==> config.mk <==
export PLATFORM = ihp-sg13g2
export DESIGN_NAME = ksk_mgr_cut_rd_scheduler
export DESIGN_NICKNAME = d
export VERILOG_FILES = /design/src/rtl/ksk_mgr_cut_sched_pkg.sv /design/src/rtl/ksk_mgr_slot_mask.sv /design/src/rtl/ksk_mgr_cut_rd_scheduler.sv
export SDC_FILE = /design/constraint.sdc
export NUM_CORES = 1
export LEC_CHECK = 0
export BUFFER_PORTS_ARGS = -buffer_cell sg13g2_buf_2
export CORE_MARGIN = 24
export CORE_UTILIZATION = 51
export DETAILED_ROUTE_END_ITERATION = 8
export PLACE_DENSITY = 0.71
export SLEW_MARGIN = 20
export SYNTH_ARGS = -nofsm -noshare
export SYNTH_HDL_FRONTEND = slang
export SYNTH_SLANG_ARGS = --single-unit
==> constraint.sdc <==
create_clock -name clk -period 3.8 [get_ports clk]
set_clock_uncertainty 0.2 [all_clocks]
set_input_delay 0.38 -clock clk [delete_from_list [all_inputs] [get_ports clk]]
set_output_delay 0.38 -clock clk [all_outputs]
set_load 0.005 [all_outputs]
==> src/rtl/ksk_mgr_cut_sched_pkg.sv <==
`default_nettype none
// ============================================================================
// Module      : ksk_mgr_cut_sched_pkg
// Description : Shared definitions for the KSK cut read scheduler: cut and
//               slot index widths, the scheduler FSM state encoding and the
//               "column complete" mask constant.
// Revision    : 1.0 - initial release
// ============================================================================
package ksk_mgr_cut_sched_pkg;

  // Number of cuts per column; mirrors the common cut definition of the
  // KSK manager.
  localparam int KSK_CUT_NB   = 16;
  localparam int KSK_CUT_W    = $clog2(KSK_CUT_NB);

  // Default ring depth and its index width. Parameterised instances derive
  // their own index width from their SLOT_NB.
  localparam int SLOT_NB_DFLT = 4;
  localparam int SLOT_W       = $clog2(SLOT_NB_DFLT);

  // A slot holds a complete column once every cut bit is set.
  localparam logic [KSK_CUT_NB-1:0] CUT_FULL = '1;

  typedef enum logic [1:0] {
    ST_IDLE      = 2'd0,
    ST_WAIT_FULL = 2'd1,
    ST_READ      = 2'd2
  } sched_state_e;

endpackage
`default_nettype wire

==> src/rtl/ksk_mgr_slot_mask.sv <==
`default_nettype none
// ============================================================================
// Module      : ksk_mgr_slot_mask
// Description : Per-slot record of which cuts the loader has written.
//               A set request marks one cut of one slot; a clear request wipes
//               a whole slot when it is released. Writing an already-written
//               cut, or writing into the slot being released in the same
//               cycle, raises a sticky double-load error.
// Ports       : clk, a_rst         clock, async active-high reset
//               set_vld/slot/cut   loader cut-written event
//               clr_vld/slot       slot release
//               err_clr            clears err_double_load
//               full               per-slot "all cuts present" vector
//               err_double_load    sticky protocol error
// Revision    : 1.0 - initial release
// ============================================================================
module ksk_mgr_slot_mask
  import ksk_mgr_cut_sched_pkg::*;
#(
  parameter  int SLOT_NB    = SLOT_NB_DFLT,
  localparam int SLOT_IDX_W = $clog2(SLOT_NB)
) (
  input  logic                  clk,
  input  logic                  a_rst,
  input  logic                  set_vld,
  input  logic [SLOT_IDX_W-1:0] set_slot,
  input  logic [KSK_CUT_W-1:0]  set_cut,
  input  logic                  clr_vld,
  input  logic [SLOT_IDX_W-1:0] clr_slot,
  input  logic                  err_clr,
  output logic [SLOT_NB-1:0]    full,
  output logic                  err_double_load
);

  logic [SLOT_NB-1:0] w_dup_hit;
  logic               w_clr_collide;
  logic               w_err_set;

  for (genvar g = 0; g < SLOT_NB; g++) begin : g_slot
    logic [KSK_CUT_NB-1:0] r_mask;
    logic                  w_set_here;
    logic                  w_clr_here;

    assign w_set_here   = set_vld && (set_slot == SLOT_IDX_W'(g));
    assign w_clr_here   = clr_vld && (clr_slot == SLOT_IDX_W'(g));
    assign w_dup_hit[g] = w_set_here && r_mask[set_cut];

    // Release has priority: a load racing the release is discarded so the
    // slot starts its next fill from an empty mask.
    always_ff @(posedge clk or posedge a_rst) begin
      if (a_rst) begin
        r_mask <= '0;
      end else if (w_clr_here) begin
        r_mask <= '0;
      end else if (w_set_here) begin
        r_mask[set_cut] <= 1'b1;
      end
    end

    assign full[g] = (r_mask == CUT_FULL);
  end

  assign w_clr_collide = set_vld && clr_vld && (set_slot == clr_slot);
  assign w_err_set     = (|w_dup_hit) || w_clr_collide;

  // A new error in the same cycle as err_clr keeps the flag set.
  always_ff @(posedge clk or posedge a_rst) begin
    if (a_rst) begin
      err_double_load <= 1'b0;
    end else if (w_err_set) begin
      err_double_load <= 1'b1;
    end else if (err_clr) begin
      err_double_load <= 1'b0;
    end
  end

endmodule
`default_nettype wire

==> src/rtl/ksk_mgr_cut_rd_scheduler.sv <==
`default_nettype none
// ============================================================================
// Module      : ksk_mgr_cut_rd_scheduler
// Description : Sequences reads of key-switch-key columns out of a ring of
//               SLOT_NB slots, each split into KSK_CUT_NB cuts. For each column
//               of a batch command it waits for the current slot to be fully
//               loaded, issues one read beat per cut, then releases the slot
//               back to the loader and advances the ring pointer.
// Ports       : clk, a_rst                  clock, async active-high reset
//               cmd_vld/rdy, cmd_iter_nb    batch command (column count)
//               ld_vld/slot/cut             loader cut-written event
//               rd_vld/rdy/slot/cut/last    read request to datapath
//               slot_free_vld/id            slot release pulse to loader
//               done, busy                  command status
//               err_double_load, err_clr    sticky load protocol error
// Revision    : 1.0 - initial release
// ============================================================================
module ksk_mgr_cut_rd_scheduler
  import ksk_mgr_cut_sched_pkg::*;
#(
  parameter  int SLOT_NB    = SLOT_NB_DFLT,
  parameter  int CMD_ITER_W = 8,
  localparam int SLOT_IDX_W = $clog2(SLOT_NB)
) (
  input  logic                  clk,
  input  logic                  a_rst,
  input  logic                  cmd_vld,
  output logic                  cmd_rdy,
  input  logic [CMD_ITER_W-1:0] cmd_iter_nb,
  input  logic                  ld_vld,
  input  logic [SLOT_IDX_W-1:0] ld_slot,
  input  logic [KSK_CUT_W-1:0]  ld_cut,
  output logic                  rd_vld,
  input  logic                  rd_rdy,
  output logic [SLOT_IDX_W-1:0] rd_slot,
  output logic [KSK_CUT_W-1:0]  rd_cut,
  output logic                  rd_last,
  output logic                  slot_free_vld,
  output logic [SLOT_IDX_W-1:0] slot_free_id,
  output logic                  done,
  output logic                  busy,
  output logic                  err_double_load,
  input  logic                  err_clr
);

  sched_state_e          r_state;
  logic [SLOT_IDX_W-1:0] r_slot_ptr;
  logic [CMD_ITER_W-1:0] r_iter_nb;
  logic [CMD_ITER_W-1:0] r_iter_cnt;

  logic [SLOT_NB-1:0]    w_full;
  logic                  w_release;
  logic [CMD_ITER_W-1:0] w_iter_next;

  // The last beat of a column being accepted releases its slot this edge.
  assign w_release   = (r_state == ST_READ) && rd_rdy && rd_last;
  assign w_iter_next = r_iter_cnt + 1'b1;
  assign busy        = (r_state != ST_IDLE);

  ksk_mgr_slot_mask #(
    .SLOT_NB (SLOT_NB)
  ) u_slot_mask (
    .clk             (clk),
    .a_rst           (a_rst),
    .set_vld         (ld_vld),
    .set_slot        (ld_slot),
    .set_cut         (ld_cut),
    .clr_vld         (w_release),
    .clr_slot        (rd_slot),
    .err_clr         (err_clr),
    .full            (w_full),
    .err_double_load (err_double_load)
  );

  always_ff @(posedge clk or posedge a_rst) begin
    if (a_rst) begin
      r_state       <= ST_IDLE;
      r_slot_ptr    <= '0;
      r_iter_nb     <= '0;
      r_iter_cnt    <= '0;
      cmd_rdy       <= 1'b0;
      rd_vld        <= 1'b0;
      rd_slot       <= '0;
      rd_cut        <= '0;
      rd_last       <= 1'b0;
      slot_free_vld <= 1'b0;
      slot_free_id  <= '0;
      done          <= 1'b0;
    end else begin
      done          <= 1'b0;
      slot_free_vld <= 1'b0;
      case (r_state)
        ST_IDLE: begin
          cmd_rdy <= 1'b1;
          if (cmd_vld && cmd_rdy) begin
            r_iter_nb  <= cmd_iter_nb;
            r_iter_cnt <= '0;
            if (cmd_iter_nb == '0) begin
              done <= 1'b1;
            end else begin
              r_state <= ST_WAIT_FULL;
              cmd_rdy <= 1'b0;
            end
          end
        end

        ST_WAIT_FULL: begin
          if (w_full[r_slot_ptr]) begin
            r_state <= ST_READ;
            rd_vld  <= 1'b1;
            rd_slot <= r_slot_ptr;
            rd_cut  <= '0;
            rd_last <= (KSK_CUT_NB == 1);
          end
        end

        ST_READ: begin
          if (rd_rdy) begin
            if (rd_last) begin
              rd_vld        <= 1'b0;
              rd_cut        <= '0;
              rd_last       <= 1'b0;
              slot_free_vld <= 1'b1;
              slot_free_id  <= r_slot_ptr;
              // Ring depth is a power of two, so the increment wraps itself.
              r_slot_ptr    <= r_slot_ptr + 1'b1;
              r_iter_cnt    <= w_iter_next;
              if (w_iter_next == r_iter_nb) begin
                r_state <= ST_IDLE;
                done    <= 1'b1;
                cmd_rdy <= 1'b1;
              end else begin
                r_state <= ST_WAIT_FULL;
              end
            end else begin
              rd_cut  <= rd_cut + 1'b1;
              rd_last <= (rd_cut == KSK_CUT_W'(KSK_CUT_NB - 2));
            end
          end
        end

        default: begin
          r_state <= ST_IDLE;
        end
      endcase
    end
  end

endmodule
`default_nettype wire

==> key figures, run 1 <==
Layout
  – Post-layout util: 57.8%
  – Fin nets: 607
  – Commonest non-fill, non-tap cell in the layout: dfrbpq_1
  – Area of the multi-input gates: 0.00393 mm^2
  – Most frequent cells in the layout: dfrbpq_1, nor2_1, a21oi_1
  – Layout area overhead: 8.15%
  – Final Cell Area: 0.00999 mm^2
  – N_diodes: 0
  – Area occupied by registers: 0.00480 mm^2
  – Share of cells above drive strength 1: 9.35%
  – Layout fillers: 920

Clock network
  – Max Buffers Root-to-Sink: 2
  – H-tree levels: 4
  – Total setup buffers inserted after CTS: 0
  – Clock root cell: buf_4
  – TritonCTS buffer count: 17
  – CTS tree: built
  – Clock tree sinks: 98
  – Post-cts sizing count: 0
  – Worst-Skew Late Latency: 340 ps
  – Clock transition at the registers of the reported paths: 40 ps

Drt
  – DR iter-0 viols: 194
  – DR WL/cell: 28.8 um
  – Drt drc: 0
  – Vias per inst: 6.92
  – Pre-Repair DR Iteration Count: 4
  – Final wirelength: 17,300 um
  – DRT antenna net count: 0
  – Routed vias: 4,148

Floorplan
  – Core area: 0.0173 mm^2
  – Row Count: 34
  – N_taps: 0
  – Die ar.: 0.0333 mm^2
  – Die Width: 183 um
  – Initial Util: 53.5%
  – Die extent in y: 183 um
  – I/O Pins: 35

Timing
  – Setup violations, final: 0
  – Post-route minimum period: 1930 ps
  – Fmax: 0.519 GHz
  – Unrepaired setup endpoints after global routing: no
  – Setup TNS: 0 ps
  – Final period utilization: 50.7%
  – Final Max Slew Viols: 0
  – Slew Limit Headroom: 79.5%
  – Worst Setup Slack, final: 1870 ps
  – Slew at the pin closest to its max-slew limit: 513 ps
  – Final hold vios: 0
  – Max-fanout violation count: 1

Power and ir drop
  – Power Density: 260 mW/mm^2
  – Static leakage: 504 nW
  – Total Power: 2.59 mW
  – Peak supply drop: 2220 uV

Synthesis
  – Sequential share of the synthesized area: 52.0%
  – Cells after synthesis: 521
  – Post-synth net total: 541
  – Top post-synthesis cells by area: dfrbpq_1, a21oi_1, nor2_1, mux4_1, mux2_1
  – Post-synth top area share: 52.0%
  – Post-synth cell types: 31
  – Mean Syn Cell Area: 17.7 um^2
  – Synth warn: 1
  – Flops & latches, synth: 98
  – Syn Std Cell Area: 0.00924 mm^2
  – Most common flop cell mapped by yosys: dfrbpq_1
  – Post-synth top area cell: dfrbpq_1

GRT
  – Vias in the first global route: 4,297
  – GRT Overall Usage: 7.15%
  – Congestion Overflow GR: 0
  – Largest net degree at the start of global routing: 17
  – Initial antenna violation count: 0
  – First-pass GRT wire length: 27,800 um

Placement
  – Final HPWL DP: 13,300 um
  – Placed cell area: 0.00949 mm^2
  – Pre-CTS WS: 1820 ps
  – # port buffers: 34
  – Gpl congestion: 0.481

Critical path
  – Req. time, crit path: 3830 ps
  – WS Path Type: register to register
  – Reg-to-reg startpoint: r_state[1]
  – Critical path peak fanout: 8
  – Worst setup SP type: register
  – Worst Path Arrival: 1960 ps
  – CP Capture Type: register
  – Worst setup startpoint: r_state[1]

Run
  – Max-cap violations: 0

Run status
  – Failing checks: fanout limit
  – Status: finished, violations left

Worst hold path
  – Hold wc startpoint: cmd_iter_nb[7]
  – Hold Crit Class: input port to register
==> layer usage <==
layer,track usage [%],vias to the layer above,routed length [um],part of all wire (%)
Metal1,-,2060,-,-
Metal2,17.9,1959,8920,52
Metal3,11.4,129,7740,45
Metal4,0.0535,0,599,3.5
Metal5,0,-,0,0
==> worst paths after layout <==
kind / to / slack, ps / cells past startpoint
worst max-delay path: r_iter_cnt[3] / 1870 / 8
worst min-delay path: r_iter_nb[7] / 30 / 2
worst max register to register: r_iter_cnt[3] / 1870 / 8
worst min register to register: u_slot_mask.g_slot[1].r_mask[0] / 100 / 2
max in group asynchronous: rd_slot[1] / 2350 / 6
min in group asynchronous: u_slot_mask.g_slot[2].r_mask[10] / 140 / 2
==> worst max-delay path: stages, from the launching register on <==
cell and delay (ps):
dfrbpq_1 210, nor2b_1 180, nand3_1 340, inv_1 150, buf_1 170, buf_1 190
nor2_2 140, a21o_1 130, a21o_1 110
==> final cells by class <==
type | instances | area share [%]
sequential | 98 | 48.1
clock buffer | 17 | 3.92
timing repair buffer | 86 | 7.05
multi-input combinational | 369 | 39.4
inverter | 15 | 0.817
clock inverter | 14 | 0.763
==> registers in the layout, summed over array words and instances (netlist names) <==
signal                       count
rd_slot                          2
slot_free_vld                    1
rd_last                          1
r_iter_nb                        8
cmd_rdy                          1
r_iter_cnt                       8
u_slot_mask.g_slot.r_mask       64
slot_free_id                     2
rd_vld                           1
u_slot_mask.err_double_load      1
done                             1
r_slot_ptr                       2
r_state                          2
rd_cut                           4
==> report_power, final <==
| group | internal (mW) | total, mW | switching [mW] |
|---|---|---|---|
| logic | 0.153 | 0.284 | 0.131 |
| clock network | 0.329 | 0.592 | 0.263 |
| registers | 1.62 | 1.72 | 0.0981 |
| total | 2.10 | 2.59 | 0.492 |
==> per-stage QoR <==
step	hold WS, ps	cells
CTS	19.1	597
global route	1.22	599
detailed placement	86.2	566
finish	34.7	599
floorplan	70.0	521
global placement	84.8	566
==> repair_timing <==
action	4_1_cts	5_1_grt
hold endpoints to repair	0	2
endpoints found under the setup margin	0	0
hold buffers	0	2
==> cell families (layout without fill, tap and decap cells) <==
kind of cell,count (synthesis),after routing,share of synthesized area (%)
AOI/OAI and AO/OA,115,115,11.6
xor gates and xnor gates,11,11,1.73
buffers and inverters,54,132,5.42
DFF,98,98,52.0
muxes,34,34,9.29
and+or+nand+nor,209,209,20.0
==> cells in the mapped netlist, types with 6 or more instances <==
master    instances
o21ai_1          32
buf_2            13
nand2b_1         10
dfrbpq_1         98
mux4_1           12
nor3_1           13
nor2_1           88
xnor2_1          10
nor4_1           10
mux2_1           21
nand2_1          22
inv_1            15
and3_1           10
nand4_1          18
nand3_1          10
buf_8             6
a21oi_1          73
nor2b_1           9
buf_1            18
(Power assumes the default switching activity.)
==> inputs of run 2 (changes only) <==
Settings changed: PLACE_DENSITY 0.71 to 0.74.
Clock period 3.8 ns to 1.7 ns, I/O delays scaled along.
==> run 2 against run 1 <==
First-iteration DRC count increased by 52%. Die area unchanged. Combinational power increased by 140%. Register-to-register slack got worse by 1800 ps. Count of clock-buffer cells in the layout unchanged. The run still ends with fanout limit unresolved. Global-route usage increased by 0.42 points. Critical path depth increased by 1. Core utilization increased by 2.4 points. Via count increased by 5.0%. Flip-flop and latch count unchanged. Non-clock buffer count increased by 39. Design area increased by 4.2%.
==> key figures, run 2 (synthesized netlist as in run 1, its figures left out) <==
Layout
  – Largest registers: u_slot_mask.g_slot.r_mask x64, r_iter_cnt x8, r_iter_nb x8 (unchanged)
  – N_diodes: 0 (unchanged)
  – Max reg flops: 64 (unchanged)
  – Share of cells above drive strength 1: 10.7% (was 9.35%)
  – Commonest non-fill, non-tap cell in the layout: dfrbpq_1 (unchanged)
  – Layout area overhead: 12.7% (was 8.15%)
  – Most frequent cells in the layout: dfrbpq_1, nor2_1, a21oi_1 (unchanged)
  – Finished Layout Cells: 638 (was 599)
  – Fin nets: 646 (was 607)
  – Reg with most FFs: u_slot_mask.g_slot.r_mask (unchanged)

Critical path
  – Reg-to-reg startpoint: u_slot_mask.g_slot[3].r_mask[0] (was r_state[1])
  – Worst setup startpoint: ld_cut[1] (was r_state[1])
  – Req. time, crit path: 1720 ps (was 3830 ps)
  – Worst setup path end: u_slot_mask.err_double_load (was r_iter_cnt[3])
  – CP Capture Type: register (unchanged)
  – Worst setup SP type: input port (was register)
  – Critical path peak fanout: 8 (unchanged)
  – Worst R2R Path Depth: 7 (was 8)
  – WS Path Type: input port to register (was register to register)
  – Worst R2R End: u_slot_mask.err_double_load (was r_iter_cnt[3])
  – Reg-to-reg setup timing slack: 90 ps (was 1870 ps)
  – Worst Path Arrival: 1680 ps (was 1960 ps)

Drt
  – Metal3 wire length: 7970 um (was 7740 um)
  – DR iter-0 viols: 294 (was 194)
  – Pre-Repair DR Iteration Count: 5 (was 4)
  – Vias per inst: 6.83 (was 6.92)
  – Metal4 WL: 1230 um (was 599 um)
  – Final wirelength: 18,200 um (was 17,300 um)
  – DR WL/cell: 28.5 um (was 28.8 um)
  – DRT antenna net count: 0 (unchanged)
  – Routed vias: 4,357 (was 4,148)
  – Drt drc: 0 (unchanged)
  – Wl on Metal2: 8900 um (was 8920 um)

Clock network
  – H-tree levels: 4 (unchanged)
  – Clock root cell: buf_4 (unchanged)
  – Max Buffers Root-to-Sink: 2 (unchanged)
  – CTS tree: built (unchanged)
  – TritonCTS buffer count: 17 (unchanged)
  – Clock tree sinks: 98 (unchanged)
  – Worst-Skew Late Latency: 340 ps (about the same)
  – Clock transition at the registers of the reported paths: 40 ps (about the same)

Power and ir drop
  – Power Density: 561 mW/mm^2 (was 260 mW/mm^2)
  – Peak supply drop: 6100 uV (was 2220 uV)
  – Static leakage: 498 nW (was 504 nW)

Timing
  – Final period utilization: 97.6%
  – Unrepaired setup endpoints after global routing: no (unchanged)
  – Slew Limit Headroom: 86.0% (was 79.5%)
  – Setup TNS: 0 ps (unchanged)
  – Setup violations, final: 0 (unchanged)
  – Max-fanout violation count: 1 (unchanged)
  – Final hold vios: 0 (unchanged)
  – Fmax: 0.602 GHz
  – Slew at the pin closest to its max-slew limit: 350 ps (was 513 ps)
  – Post-route minimum period: 1660 ps
  – Final Max Slew Viols: 0 (unchanged)

Placement
  – Placed cells: 592 (was 566)
  – Gpl congestion: 0.493 (was 0.481)
  – Final HPWL DP: 14,100 um (was 13,300 um)
  – # port buffers: 34 (unchanged)

Floorplan
  – Die extent in y: 183 um (unchanged)
  – I/O Pins: 35 (unchanged)
  – Die Width: 183 um (unchanged)
  – N_taps: 0 (unchanged)
  – Die ar.: 0.0333 mm^2 (unchanged)
  – Initial Util: 53.5% (unchanged)
  – Row Count: 34 (unchanged)
  – Core area: 0.0173 mm^2 (unchanged)

Run status
  – Status: finished, violations left (unchanged)
  – Failing checks: fanout limit (unchanged)

GRT
  – Initial antenna violation count: 0 (unchanged)
  – First-pass GRT wire length: 29,300 um (was 27,800 um)
  – Vias in the first global route: 4,391 (was 4,297)
  – GRT Overall Usage: 7.57% (was 7.15%)
  – Largest net degree at the start of global routing: 17 (unchanged)
  – Congestion Overflow GR: 0 (unchanged)

Worst hold path
  – Hold wc startpoint: ld_slot[1] (was cmd_iter_nb[7])
  – Hold Crit Class: input port to register (unchanged)

Run
  – Max-cap violations: 0 (unchanged)
==> run 2: report_power, final <==
group / switching [mW] / total [mW] / internal [mW]
clock: 0.594 / 1.33 / 0.735
combinational: 0.310 / 0.675 / 0.364
sequential: 0.211 / 3.83 / 3.62
total: 1.12 / 5.83 / 4.72
==> run 2: how the worst min path moves through the flow <==
stage / endpoint / slack [ps] / depth (start not counted)
finish: u_slot_mask.g_slot[3].r_mask[5] / 70 / 4
global route: u_slot_mask.g_slot[0].r_mask[6] / 60 / 5
CTS: u_slot_mask.g_slot[0].r_mask[4] / 50 / 5
detailed placement: u_slot_mask.g_slot[2].r_mask[0] / 90 / 2
global placement: u_slot_mask.g_slot[0].r_mask[1] / 90 / 2
floorplan: u_slot_mask.g_slot[2].r_mask[0] / 70 / 2
==> run 2: final cells by class <==
class / instances / area [um^2]
multi-input cells: 369 / 3930
flip-flops and latches: 98 / 4800
repair buffers: 125 / 1120
clock buffers: 17 / 392
fillers: 843 / 6870
inverters: 15 / 85.3
clock inverters: 14 / 76.2
==> run 2: through the flow <==
step | instance area (um^2) | worst slack [ps] | util (%) | power [mW] | hold slack (ps)
after floorplan | 9240 | 241 | - | 4.28 | 70.0
after global placement | 9700 | 122 | 56.2 | 4.48 | 85.5
after detailed placement | 9710 | 62.5 | 56.2 | 4.51 | 88.9
after CTS | 10400 | 21.6 | 60.1 | 5.84 | 50.4
after global routing | 10400 | 0.161 | 60.3 | 6.07 | 60.6
final | 10400 | 40.1 | 60.3 | 5.83 | 71.6
==> run 2: per-layer routing <==
layer	global-route usage, %	part of all wire [%]	vias up
Metal1	-	-	2143
Metal2	19.0	49	1988
Metal3	11.7	44	217
Metal4	0.374	6.8	9
Metal5	0	0.37	-
==> run 2: what timing repair did <==
action	in CTS	in global routing
setup endpoints to repair	0	2
endpoints found under the hold margin	17	0
setup buffers	0	2
hold buffers	13	0
resized for setup	0	3
==> run 2: worst max-delay path, cell delays in order <==
cell	delay, ps
buf_2	150
buf_1	220
nand2b_1	180
nor2_1	70
nor4_1	200
nand3b_1	140
and4_1	120
o21ai_1	40
dlygate4sd3_1	380
==> inputs of run 3 (changes only) <==
Settings changed: CTS_BUF_LIST from default to sg13g2_buf_16.
==> run 3 against run 2 <==
The flow still finishes with violations (fanout limit). Fmax grew 5.9%. Critical path type is now register to register. Worst hold slack lost 51 ps. Flip-flop and latch count is the same. Critical endpoint is now r_state[1]. Register-to-register slack gained 40 ps. Setup slack gained 93 ps. Sequential power is essentially flat. Total power grew 15%. Final cell count shrank 0.94%.
==> key figures, run 3 (synthesized netlist as in run 1, its figures left out) <==
Run status
  – Status: finished, violations left (unchanged)
  – Failing checks: fanout limit (unchanged)

Timing
  – Setup violations, final: 0 (unchanged)
  – Final Max Slew Viols: 0 (unchanged)
  – Slew at the pin closest to its max-slew limit: 342 ps (was 350 ps)
  – Setup TNS: 0 ps (unchanged)
  – Fmax: 0.638 GHz (was 0.602 GHz)
  – Unrepaired setup endpoints after global routing: no (unchanged)
  – Max-fanout violation count: 1 (unchanged)
  – Worst hold slack: 21.1 ps (was 71.6 ps)
  – Post-route minimum period: 1570 ps (was 1660 ps)
  – Slew Limit Headroom: 86.3% (was 86.0%)
  – Final period utilization: 92.2% (was 97.6%)
  – Worst Setup Slack, final: 133 ps (was 40.1 ps)
  – Final hold vios: 0 (unchanged)

Layout
  – Layout fillers: 810 (was 843)
  – Largest registers: u_slot_mask.g_slot.r_mask x64, r_iter_cnt x8, r_iter_nb x8 (unchanged)
  – Most frequent cells in the layout: dfrbpq_1, nor2_1, a21oi_1 (unchanged)
  – Fin nets: 640 (was 646)
  – Share of cells above drive strength 1: 10.6% (was 10.7%)
  – Max reg flops: 64 (unchanged)
  – Layout area overhead: 15.9% (was 12.7%)
  – Reg with most FFs: u_slot_mask.g_slot.r_mask (unchanged)
  – Finished Layout Cells: 632 (was 638)
  – N_diodes: 0 (unchanged)
  – Commonest non-fill, non-tap cell in the layout: dfrbpq_1 (unchanged)

Drt
  – DR iter-0 viols: 322 (was 294)
  – Routed vias: 4,288 (was 4,357)
  – Final wirelength: 18,500 um (was 18,200 um)
  – DRT antenna net count: 0 (unchanged)
  – Drt drc: 0 (unchanged)
  – Pre-Repair DR Iteration Count: 5 (unchanged)
  – DR WL/cell: 29.3 um (was 28.5 um)
  – Vias per inst: 6.78 (was 6.83)

Critical path
  – CP Depth: 7 (was 9)
  – CP Capture Type: register (unchanged)
  – Critical Path Slowest Stage Cell: nand4_1 (was dlygate4sd3_1)
  – Req. time, crit path: 1600 ps (was 1720 ps)
  – Crit path buf inv count: 1 (was 3)
  – CP top delay family: simple AND/OR/NAND/NOR gates (was buffers and inverters)
  – Worst setup SP type: register (was input port)
  – Crit path largest cell delay: 220 ps (was 380 ps)
  – Worst R2R Path Depth: 7 (unchanged)
  – Worst Path Arrival: 1460 ps (was 1680 ps)
  – Sequence of cells on the critical path: nand4_1, nor4_2, a22oi_1, nor2_1, or2_1, buf_2, a21o_1 (was buf_2, buf_1, nand2b_1, nor2_1, nor4_1, nand3b_1, and4_1, o21ai_1, dlygate4sd3_1)
  – Critical path peak fanout: 7 (was 8)
  – WS Path Type: register to register (was input port to register)

Placement
  – Gpl congestion: 0.493 (unchanged)
  – Pre-CTS WS: 62.5 ps (unchanged)
  – Final HPWL DP: 14,100 um (unchanged)
  – # port buffers: 34 (unchanged)
  – Placed cells: 592 (unchanged)

Power and ir drop
  – Static leakage: 492 nW (was 498 nW)
  – Clk pwr share: 32.6% (was 22.8%)
  – Net switching power: 1.25 mW (was 1.12 mW)
  – Net Sw Frac: 18.6% (was 19.1%)
  – Seq pwr share: 57.4% (was 65.6%)
  – Comb power frac: 10.0% (was 11.6%)
  – Power Density: 626 mW/mm^2 (was 561 mW/mm^2)
  – Peak supply drop: 10,900 uV (was 6100 uV)
  – Internal: 5.45 mW (was 4.72 mW)

GRT
  – GRT Max-Usage Layer: Metal2 (unchanged)
  – GRT Overall Usage: 7.66% (was 7.57%)
  – Vias in the first global route: 4,390 (was 4,391)
  – Metal4 Use GR: 0.561% (was 0.374%)
  – Largest net degree at the start of global routing: 17 (unchanged)
  – Congestion Overflow GR: 0 (unchanged)
  – GRT Metal3 Usage: 11.9% (was 11.7%)
  – First-pass GRT wire length: 29,600 um (was 29,300 um)
  – Initial antenna violation count: 0 (unchanged)
  – Metal2 Use GR: 19.1% (was 19.0%)

Worst hold path
  – WHS Path Cells: 3 (was 4)
  – Hold Crit Class: input port to register (unchanged)

Floorplan
  – N_taps: 0 (unchanged)
  – Row Count: 34 (unchanged)
  – Die extent in y: 183 um (unchanged)
  – Die ar.: 0.0333 mm^2 (unchanged)
  – Core area: 0.0173 mm^2 (unchanged)
  – Initial Util: 53.5% (unchanged)
  – Die Width: 183 um (unchanged)
  – I/O Pins: 35 (unchanged)

Run
  – Max-cap violations: 0 (unchanged)

Clock network
  – Max Buffers Root-to-Sink: 2 (unchanged)
  – TritonCTS buffer count: 17 (unchanged)
  – Clock tree sinks: 98 (unchanged)
  – H-tree levels: 4 (unchanged)
  – Clock transition at the registers of the reported paths: 30 ps (was 40 ps)
  – Clock root cell: buf_16 (was buf_4)
  – Worst-Skew Late Latency: 210 ps (was 340 ps)
  – CTS tree: built (unchanged)
[run 3: cell count changes in the layout (fill, tap and decap cells not counted)]
cell,change
dlygate4sd3_1,-5
buf_2,-1
buf_8,-16
buf_4,-1
nor4_1,-1
nor4_2,+1
buf_16,+17
inv_2,-1
inv_1,+1
[run 3: per-stage QoR]
stage,instance area (um^2),utilization [%],power (mW)
floorplan,9240,-,4.28
global placement,9700,56.2,4.48
detailed placement,9710,56.2,4.51
CTS,10700,61.9,6.70
global route,10700,62.0,6.91
finish,10700,62.0,6.70
[run 3: final cells by class]
cell class,count,area (um^2),share of cell area (%)
Timing Repair Buffer,119,1030,9.61
Inverter,15,83.5,0.780
Clock buffer,17,771,7.20
Clock inverter,14,76.2,0.712
Multi-Input combinational cell,369,3940,36.8
Sequential cell,98,4800,44.8
[run 3: timing repair]
action / CTS / global route
gates resized for setup: 0 / 2
setup buffers: 0 / 1
hold buffers: 8 / 0
endpoints found under the hold margin: 8 / 0
endpoints found under the setup margin: 0 / 7
[run 3: worst paths after layout]
check / start / to / slack (ps)
worst max-delay path: u_slot_mask.g_slot[3].r_mask[3] / r_state[1] / 130
max in group asynchronous: a_rst / u_slot_mask.g_slot[2].r_mask[13] / 760
worst min-delay path: rd_rdy / cmd_rdy / 20
min in group asynchronous: a_rst / u_slot_mask.g_slot[1].r_mask[12] / 30
worst max register to register: u_slot_mask.g_slot[3].r_mask[3] / r_state[1] / 130
worst min register to register: u_slot_mask.g_slot[3].r_mask[14] / u_slot_mask.g_slot[3].r_mask[14] / 100
[run 3: power groups by stage]
| stage | Clock, mW | Combinational (mW) | Sequential (mW) |
|---|---|---|---|
| 6_report | 2.18 | 0.671 | 3.85 |
| 5_1_grt | 2.27 | 0.747 | 3.89 |
| 4_1_cts | 2.19 | 0.666 | 3.84 |
| 3_5_place_dp | 0 | 0.646 | 3.86 |
| 3_3_place_gp | 0 | 0.628 | 3.85 |
| 2_1_floorplan | 0 | 0.498 | 3.79 |
[run 3: routing by layer]
metal   vias up  routed length [um]
Metal5        -                  30
Metal4        2                1050
Metal3      156                8020
Metal2     1994                9430
Metal1     2136                   -
[run 3: worst register-to-register path: stages (launching register included)]
cell and delay (ps):
dfrbpq_1 210, nand4_1 220, nor4_2 190, a22oi_1 170, nor2_1 110, or2_1 120
buf_2 130, a21o_1 90
